[src/rtl/alu_seq.sv]
// alu_seq: sequential add/sub/shift-add mul/restoring div unit.
// Optional divider enabled by defining ALU_SEQ_DIV_EN.
module alu_seq #(
  parameter int WIDTH = 6
) (
  input  logic               clk,
  input  logic               rst,
  input  logic               start,
  input  logic [1:0]         func,
  input  logic [WIDTH-1:0]   a,
  input  logic [WIDTH-1:0]   b,
  output logic               busy,
  output logic               done,
  output logic [2*WIDTH-1:0] out,
  output logic               ovf
);

  localparam int CW = $clog2(WIDTH + 1);
  localparam int W2 = 2 * WIDTH;

  typedef enum logic [1:0] {
    IDLE = 2'd0,
    RUN  = 2'd1,
    FIN  = 2'd2
  } state_t;

  state_t           state_q, state_d;
  logic [CW-1:0]    cnt_q, cnt_d;
  logic [1:0]       func_q, func_d;
  logic [W2-1:0]    opa_q, opa_d;
  logic [WIDTH-1:0] opb_q, opb_d;
  logic [W2-1:0]    acc_q, acc_d;
  logic [W2-1:0]    out_q, out_d;
  logic             ovf_q, ovf_d;

  logic [WIDTH:0]   sum;
  logic [WIDTH-1:0] diff;
  logic [W2-1:0]    mul_acc;
  logic             long_op;

`ifdef ALU_SEQ_DIV_EN
  logic [WIDTH:0]   rem_sh;
  logic             div_ge;
  logic [WIDTH-1:0] div_rem;
  logic [WIDTH-1:0] div_quo;
  logic             div_zero;
`endif

  assign busy = (state_q == RUN);
  assign done = (state_q == FIN);
  assign out  = out_q;
  assign ovf  = ovf_q;

  // Datapath for one step: single-cycle results plus one mul/div iteration.
  always_comb begin
    sum     = {1'b0, opa_q[WIDTH-1:0]} + {1'b0, opb_q};
    diff    = opa_q[WIDTH-1:0] - opb_q;
    mul_acc = opb_q[0] ? (acc_q + opa_q) : acc_q;
`ifdef ALU_SEQ_DIV_EN
    // Remainder stays below the divisor, so W-bit subtraction is exact.
    rem_sh   = {acc_q[WIDTH-1:0], opb_q[WIDTH-1]};
    div_ge   = rem_sh >= {1'b0, opa_q[WIDTH-1:0]};
    div_rem  = div_ge ? (rem_sh[WIDTH-1:0] - opa_q[WIDTH-1:0])
                      : rem_sh[WIDTH-1:0];
    div_quo  = {opb_q[WIDTH-2:0], div_ge};
    div_zero = (opa_q[WIDTH-1:0] == '0);
    long_op  = (func == 2'b10) || ((func == 2'b11) && (b != '0));
`else
    long_op  = (func == 2'b10);
`endif
  end

  // Next-state, operand latching, iteration and result write-back.
  always_comb begin
    state_d = state_q;
    cnt_d   = cnt_q;
    func_d  = func_q;
    opa_d   = opa_q;
    opb_d   = opb_q;
    acc_d   = acc_q;
    out_d   = out_q;
    ovf_d   = ovf_q;
    unique case (state_q)
      IDLE, FIN: begin
        state_d = IDLE;
        if (start) begin
          state_d = RUN;
          func_d  = func;
          acc_d   = '0;
          cnt_d   = long_op ? CW'(WIDTH) : CW'(1);
          // Divider takes the divisor in opa and shifts the dividend in opb.
          if (func == 2'b11) begin
            opa_d = {{WIDTH{1'b0}}, b};
            opb_d = a;
          end else begin
            opa_d = {{WIDTH{1'b0}}, a};
            opb_d = b;
          end
        end
      end
      RUN: begin
        cnt_d = cnt_q - CW'(1);
        if (func_q == 2'b10) begin
          acc_d = mul_acc;
          opa_d = opa_q << 1;
          opb_d = opb_q >> 1;
        end
`ifdef ALU_SEQ_DIV_EN
        if (func_q == 2'b11) begin
          acc_d = {{WIDTH{1'b0}}, div_rem};
          opb_d = div_quo;
        end
`endif
        if (cnt_q == CW'(1)) begin
          state_d = FIN;
          unique case (func_q)
            2'b00: begin
              out_d = {{WIDTH{1'b0}}, sum[WIDTH-1:0]};
              ovf_d = sum[WIDTH];
            end
            2'b01: begin
              out_d = {{WIDTH{1'b0}}, diff};
              ovf_d = opa_q[WIDTH-1:0] < opb_q;
            end
            2'b10: begin
              out_d = mul_acc;
              ovf_d = 1'b0;
            end
            default: begin
`ifdef ALU_SEQ_DIV_EN
              if (div_zero) begin
                out_d = {{WIDTH{1'b1}}, opb_q};
                ovf_d = 1'b1;
              end else begin
                out_d = {div_quo, div_rem};
                ovf_d = 1'b0;
              end
`else
              out_d = '0;
              ovf_d = 1'b1;
`endif
            end
          endcase
        end
      end
      default: state_d = IDLE;
    endcase
  end

  // State and datapath registers; reset aborts any operation at once.
  always_ff @(posedge clk or posedge rst) begin
    if (rst) begin
      state_q <= IDLE;
      cnt_q   <= '0;
      func_q  <= '0;
      opa_q   <= '0;
      opb_q   <= '0;
      acc_q   <= '0;
      out_q   <= '0;
      ovf_q   <= 1'b0;
    end else begin
      state_q <= state_d;
      cnt_q   <= cnt_d;
      func_q  <= func_d;
      opa_q   <= opa_d;
      opb_q   <= opb_d;
      acc_q   <= acc_d;
      out_q   <= out_d;
      ovf_q   <= ovf_d;
    end
  end

endmodule

[config.mk]
export PLATFORM = ihp-sg13g2
export DESIGN_NAME = alu_seq
export DESIGN_NICKNAME = d
export VERILOG_FILES = /design/src/rtl/alu_seq.sv
export SDC_FILE = /design/constraint.sdc
export NUM_CORES = 1
export LEC_CHECK = 0
export BUFFER_PORTS_ARGS = -buffer_cell sg13g2_buf_2
export CORE_MARGIN = 24
export CORE_UTILIZATION = 55
export CTS_CLUSTER_SIZE = 8
export DETAILED_ROUTE_END_ITERATION = 8
export MAX_ROUTING_LAYER = Metal4
export PLACE_DENSITY = 0.75
export SLEW_MARGIN = 20
export SYNTH_ARGS = -nofsm -noshare
export SYNTH_HDL_FRONTEND = slang
export SYNTH_SLANG_ARGS = --single-unit
[constraint.sdc]
create_clock -name clk -period 2.55 [get_ports clk]
set_clock_uncertainty 0.05 [all_clocks]
set_input_delay 0.51 -clock clk [delete_from_list [all_inputs] [get_ports clk]]
set_output_delay 0.51 -clock clk [all_outputs]
set_load 0.005 [all_outputs]
* After elaboration in Yosys (flattened, before gate mapping)
Cells that the tools add are included.
** Word-level totals
- Output and inout port bits :: 15
- Register bits :: 50
- Input bits :: 17
- Word-level logic and storage cells :: 51
** Operators by class
- Reduce and logical (&&, ||, !) cells :: 8
- Equal/unequal tests :: 10
- Add/sub/neg operators :: 4
- $lt $le $gt $ge :: 1
- Multiplexer cells :: 20
** Operators by type and width (count)
- 12-bit 2-to-1 mux :: 5
- 12-bit case mux with 2 select lines :: 2
- 12-bit case mux with 3 select lines :: 1
- 6-bit 2-to-1 mux :: 4
- 12-bit adder :: 1
- 6-bit case mux with 2 select lines :: 1
- 2-bit == test, second input constant :: 4
- 6-bit by 6-bit adder with 7-bit output :: 1
- 6-bit < comparator :: 1
- 3-bit 2-to-1 mux :: 2
- 3-bit case mux with 2 select lines :: 1
- 2-bit AND reduction :: 3
- 6-bit subtractor :: 1
- 2-bit by 1-bit == test with 1-bit output, second input constant :: 2
- 2-bit logical NOT :: 2
- 2-bit by 1-bit != test with 1-bit output, second input constant :: 2
- 2-bit case mux with 2 select lines :: 1
- 3-bit by 1-bit == test with 1-bit output, second input constant :: 1
- 1-bit case mux with 3 select lines :: 1
- 3-bit AND reduction :: 1
- 3-bit by 1-bit subtractor with 3-bit output, second input constant :: 1
- 2-bit 2-to-1 mux :: 1
- 2-bit != test, second input constant :: 1
- 2-bit nonzero test :: 1
- other kinds (2) :: 2

* Logic depth before layout (Yosys ltp)
Gate-level depths: netlist (run 1).
- Depth after elaboration :: 4
- Gate-level depth with buffers :: 11
- Gate-level depth less buffers :: 8

* Worst setup path before layout (run 1)
No wires, ideal clock.
- Kind :: reg-to-reg
- Start :: register opa_q[1]
- End :: register out_q[11], in the netlist out[11]
- Required time :: 2.368 ns
- Period minus slack after synthesis :: 1.681 ns
- Setup time :: 0.132 ns
- Arrival :: 1.500 ns
- Stages on the path, launching flop included :: 12
- Path slack :: 0.869 ns
- Path through :: dfrbpq_1 buf_16 a22oi_1 o21ai_1 nand3_1 buf_4 a221oi_1 buf_2 a221oi_1 o21ai_1 a21o_1 nand4_1
** On the way
- Longest elaborated chain between the ends :: 3
** Ends and longest elaborated chain
- start: declaration :: line 30 : logic [W2-1:0] opa_q, opa_d;
- start signal: assignment :: line 165 : opa_q <= opa_d;
- 12-bit adder :: line 58 : mul_acc = opb_q[0] ? (acc_q + opa_q) : acc_q;
- 12-bit 2-to-1 mux :: line 58
- 12-bit case mux with 3 select lines :: line 116 : unique case (func_q)
- end signal: assignment :: line 168 : out_q <= out_d;
- end: declaration :: line 33 : logic [W2-1:0] out_q, out_d;
No other way between the ends.
A chain may end at the register's enable or synchronous reset.

* Final worst setup path (run 1)
- Start :: register opa_q[2]
- End :: register out_q[11], in the netlist out[11]
Same word-level chain as after synthesis.

==> flow_summary.json, run 1 <==
{
  "postSynthAreaPerCell_sq_um": 13.4,
  "vdd_drop_max_mv": 6.41,
  "relSlewSlack": 0.831,
  "fin_util": 0.619,
  "overflow": 0,
  "path_clk_slew_ps": 50,
  "num_io_pins": 32,
  "r2r-end": "out[11]",
  "cp_slowest_cell": "a221oi_1",
  "reg2regPathDepth": 9,
  "nWellTaps": 0,
  "power_density_mw_per_mm2": 487,
  "regToRegSetupSlack_ps": 290,
  "synth.area.top_cells": "dfrbpq_1, o21ai_1, nand2_1, a21oi_1, buf_1",
  "status": "finished, final reports clean",
  "num_vias": 3453,
  "ant_nets": 0,
  "post-route-period-util": 0.885,
  "numCtsBuffers": 9,
  "cts_buffer_depth": 2,
  "cts-resized-gates": 0,
  "ys_seq_elements": 50,
  "antenna_found_initial": 0,
  "ys_types": 28,
  "worstPathRequired_ps": 2620,
  "via_per_inst": 6.55,
  "rr_startpoint": "opa_q[2]",
  "clock_latency_ps": 250,
  "synth_cells": 482,
  "drc": 0,
  "tightest_slew_ps": 424,
  "worstPathMaxFanout": 7,
  "synth_top_area_frac": 0.380,
  "ff_latch_area_sq_mm": 0.00245,
  "cp_cell_sequence": "buf_1 -> o21ai_1 -> o21ai_1 -> nand3_1 -> a221oi_1 -> a221oi_1 -> o21ai_1 -> a21o_1 -> nand4_1",
  "hold_depth": 2,
  "final-hold-violation-count": 0,
  "insertedDiodeCount": 0,
  "ys_seq_area_frac": 0.380,
  "max_freq_mhz": 443,
  "multiInputGateArea_sq_mm": 0.00351,
  "wl_mm": 12.7,
  "synth.largest_area_cell": "dfrbpq_1",
  "root_buffer": "buf_4",
  "cts_num_sinks": 50,
  "fin_nets": 540,
  "cts_tree": "done",
  "finalSetupViolCount": 0,
  "end_kind": "register",
  "hp-start": "out[2]",
  "leakage_nw": 286,
  "ys_warn_count": 1,
  "dr.pass1.iters": 5,
  "wl_per_cell_um": 24.1,
  "drv_fanout": 0,
  "arrival_ps": 2320,
  "cts_setup_buffers": 0,
  "start_kind": "register",
  "max_stage_delay_ps": 440,
  "rsz0062_at_grt": "false",
  "drv_cap": 0,
  "grt_max_degree": 9,
  "crit_path_frequent_cell": "o21ai_1",
  "die_h_um": 156,
  "synthMostInstantiatedCell": "nand2_1",
  "start_util": 0.584,
  "hold_slack_ps": 235,
  "synth_fp_nets": 499,
  "critPathKind": "register to register",
  "dp_hpwl_mm": 9.87,
  "holdPathEnd": "out[2]",
  "io_buffers": 31,
  "hold_path.class": "register to register",
  "grt_pass1_vias": 3401,
  "place.gp.congestion": 0.607,
  "fill_cells": 617,
  "area_growth_pct": 6.00,
  "fp.dieW_um": 156,
  "cts.htree.levels": 3,
  "grt_pass1_wl_mm": 20.7,
  "drive_gt1_frac": 0.0778,
  "core_area_sq_mm": 0.0110,
  "synth_area_sq_mm": 0.00644,
  "grtUsageTotal": 0.102,
  "drtIter0Drc": 284,
  "slew_viol_final": 0,
  "dieArea_sq_mm": 0.0244,
  "num_rows": 27,
  "dp_cells": 512,
  "fin_cells": 527,
  "ys.flop_type": "dfrbpq_1",
  "period_minus_slack_ps": 2260,
  "yosys-top-cells-count": "nand2_1, o21ai_1, dfrbpq_1",
  "cts_hold_buf": 0,
  "setup_tns_ps": 0
}
## where the power goes
part	switching (mW)	internal, mW
Clock	0.183	0.137
Combinational	0.850	0.523
Sequential	0.179	1.45
Total	1.21	2.11
## flip-flops by register name, indices dropped and copies added, names as in the netlist
signal and cells:
cnt_q 3, out 12, state_q 2, opb_q 6, func_q 2, ovf 1, opa_q 12, acc_q 12
## cell type report
| cell class | instances | area share |
|---|---|---|
| multi-input combinational | 367 | 0.515 |
| sequential | 50 | 0.359 |
| timing repair buffer | 70 | 0.0826 |
| inverter | 25 | 0.0199 |
| clock buffer | 9 | 0.0191 |
| clock inverter | 6 | 0.00478 |
## worst max-delay path by stage
stage              from      end  slack [ps]
2_1_floorplan  opa_q[1]  out[11]         870
3_3_place_gp   opa_q[2]  out[11]         460
3_5_place_dp   opa_q[2]  out[11]         370
4_1_cts        opa_q[2]  out[11]         340
5_1_grt        opa_q[2]  out[11]         130
6_report       opa_q[2]  out[11]         290
## cell families (layout without fill, tap and decap cells)
logic type	count (synthesis)	after routing	share of synthesized area
buf+inv	65	110	0.0741
simple gates	186	186	0.241
compound gates	150	150	0.232
xor+xnor	26	26	0.0586
mux	5	5	0.0141
flops	50	50	0.380
## worst max-delay path: cells and delay by family, from the launching register on
| family | cells | cell delay (ps) |
|---|---|---|
| AO/OA/AOI/OAI | 6 | 1360 |
| AND/OR/NAND/NOR | 2 | 340 |
| flip-flops | 1 | 210 |
| buffers and inverters | 1 | 160 |
## stage by stage
stage          setup WS (ps)  total power [mW]  instance area, sq um
5_1_grt                  135              3.57                  6830
3_5_place_dp             374              3.00                  6660
2_1_floorplan            869              2.63                  6440
3_3_place_gp             463              2.96                  6660
4_1_cts                  337              3.32                  6830
6_report                 294              3.33                  6830
## routing by layer
layer   GRT usage  vias to the layer above  wire length (um)
Metal1          -                     1779                 -
Metal2      0.181                     1568              6340
Metal3      0.120                      106              5840
Metal4   0.000940                        0               518
Metal5          -                        -                 0
## cell usage in the layout, fill, tap and decap left out, drive strengths merged, types with 20 or more instances in the layout
cell / n
buf: 79
nand3: 20
o21ai: 67
inv: 31
dfrbpq: 50
nor2: 26
nand2: 76
a21oi: 43
Power figures use the tool's default switching activity.
==> run 2, diff against run 1 <==
==> config.mk (replaced) <==
export PLATFORM = ihp-sg13g2
export DESIGN_NAME = alu_seq
export DESIGN_NICKNAME = d
export VERILOG_FILES = /design/src/rtl/alu_seq.sv
export SDC_FILE = /design/constraint.sdc
export NUM_CORES = 1
export LEC_CHECK = 0
export BUFFER_PORTS_ARGS = -buffer_cell sg13g2_buf_4
export CORE_MARGIN = 24
export CORE_UTILIZATION = 55
export CTS_CLUSTER_SIZE = 8
export DETAILED_ROUTE_END_ITERATION = 8
export MAX_ROUTING_LAYER = Metal4
export PLACE_DENSITY = 0.75
export SYNTH_ARGS = -nofsm -noshare
export SYNTH_HDL_FRONTEND = slang
export SYNTH_SLANG_ARGS = --single-unit
==> run 2 against run 1 <==
Die area stayed put. Cell count unchanged. Global-route usage is 0.13 points lower. Sequential power about the same. Critical path type unchanged.
==> flow_summary.json, run 2 (synthesized netlist as in run 1, its figures left out) <==
{
  "status": "finished, final reports clean",
  "wl_mm": 12.4,
  "io_buffers": 31,
  "vdd_drop_max_mv": 10.1,
  "path_delay_family": "compound AO/OA/AOI/OAI gates",
  "path_clk_slew_ps": 50,
  "antenna_found_initial": 0,
  "grt_pass1_vias": 3448,
  "via_per_inst": 6.47,
  "regToRegSetupSlack_ps": 320,
  "post-route-period-util": 0.874,
  "cts_num_sinks": 50,
  "period_minus_slack_ps": 2230,
  "max_freq_mhz": 449,
  "clkPwrFrac": 0.096,
  "pwr-share-seq": 0.490,
  "ff_latch_area_sq_mm": 0.00245,
  "area_growth_pct": 8.62,
  "hold_slack_ps": 237,
  "cp_cell_sequence": "buf_1 -> a22oi_1 -> o21ai_1 -> nand3_1 -> a221oi_1 -> buf_1 -> a221oi_1 -> o21ai_1 -> a21o_1 -> nand4_1",
  "most-common-layout-cells": "nand2_1, o21ai_1, dfrbpq_1",
  "num_rows": 27,
  "arrival_ps": 2290,
  "fin_util": 0.635,
  "p_switching_mw": 1.20,
  "drive_gt1_frac": 0.0778,
  "power_density_mw_per_mm2": 479,
  "drv_fanout": 0,
  "clock_latency_ps": 240,
  "start_util": 0.584,
  "end_kind": "register",
  "grt_max_degree": 9,
  "core_area_sq_mm": 0.0110,
  "cts_hold_buf": 0,
  "start_kind": "register",
  "cts-resized-gates": 0,
  "worstPathRequired_ps": 2610,
  "cts_tree": "done",
  "insertedDiodeCount": 0,
  "rsz0062_at_grt": "false",
  "pwr-share-comb": 0.414,
  "setup_tns_ps": 0,
  "leakage_nw": 283,
  "tightest_slew_ps": 469,
  "switching_share": 0.357,
  "worstPathMaxFanout": 6,
  "num_vias": 3410,
  "drtIter0Drc": 227,
  "ant_nets": 0,
  "cts_buffer_depth": 2,
  "cts.htree.levels": 3,
  "numCtsBuffers": 9,
  "fill_cells": 593,
  "dp_hpwl_mm": 9.72,
  "root_buffer": "buf_4",
  "place.gp.congestion": 0.608,
  "final-hold-violation-count": 0,
  "wl_per_cell_um": 23.6,
  "overflow": 0,
  "fin_nets": 540,
  "nWellTaps": 0,
  "hold_path.class": "register to register",
  "dr.pass1.iters": 4,
  "cts_setup_buffers": 0,
  "drc": 0,
  "mostFrequentLayoutCell": "nand2_1",
  "fp.dieW_um": 156,
  "multiInputGateArea_sq_mm": 0.00351,
  "finalSetupViolCount": 0,
  "p_int_mw": 2.15,
  "dieArea_sq_mm": 0.0244,
  "num_io_pins": 32,
  "relSlewSlack": 0.813,
  "max_stage_delay_ps": 270,
  "drv_cap": 0,
  "grtUsageTotal": 0.101,
  "grt_pass1_wl_mm": 20.7,
  "timing.critical_path.buf_inv": 2,
  "die_h_um": 156,
  "cp_slowest_cell": "nand3_1",
  "critPathKind": "register to register",
  "slew_viol_final": 0
}
==> run 2: changes by cell type in the layout (fill, tap and decap cells not counted) <==
| cell | delta |
|---|---|
| buf_4 | +31 |
| buf_2 | -31 |
==> run 2: path summary, 6_finish.rpt <==
kind / startpoint / endpoint / cells past startpoint
setup / recovery: opa_q[1] / out[11] / 10
hold reg to reg: out[2] / out[2] / 2
setup reg to reg: opa_q[1] / out[11] / 10
hold / removal: out[2] / out[2] / 2
max in group asynchronous: rst / func_q[1] / 4
min in group asynchronous: rst / acc_q[8] / 2
==> run 2: power by group through the flow <==
| stage | sequential [mW] | clock, mW | combinational, mW |
|---|---|---|---|
| 4_1_cts | 1.64 | 0.333 | 1.38 |
| 6_report | 1.64 | 0.322 | 1.39 |
| 2_1_floorplan | 1.56 | 0 | 1.08 |
| 3_3_place_gp | 1.65 | 0 | 1.35 |
| 5_1_grt | 1.67 | 0.363 | 1.56 |
| 3_5_place_dp | 1.66 | 0 | 1.37 |
==> run 2: area by class of cell <==
cell class                 instances  area share
clock buffer                       9      0.0187
inverter                          25      0.0195
multi-input combinational        367       0.502
sequential                        50       0.350
clock inverter                     6     0.00467
timing repair buffer              70       0.105
==> run 2: layer usage <==
| metal | up-vias | wire length [um] | track usage |
|---|---|---|---|
| Metal1 | 1775 | - | - |
| Metal5 | - | 0 | - |
| Metal4 | 0 | 494 | 0.00244 |
| Metal3 | 93 | 5870 | 0.120 |
| Metal2 | 1542 | 6070 | 0.175 |
==> run 2: per-stage QoR <==
step	setup WS [ps]	total power, mW	area (sq um)	cells
finish	321	3.35	7000	527
global route	138	3.59	7000	527
CTS	365	3.35	7000	527
detailed placement	385	3.03	6830	512
global placement	498	2.99	6830	512
floorplan	869	2.63	6440	482
==> run 2: worst min-delay path, delay by kind of cell (launching register included) <==
| kind | cells | cell delay [ps] |
|---|---|---|
| and+or+nand+nor | 1 | 40 |
| DFF | 1 | 190 |
| AOI/OAI and AO/OA | 1 | 40 |
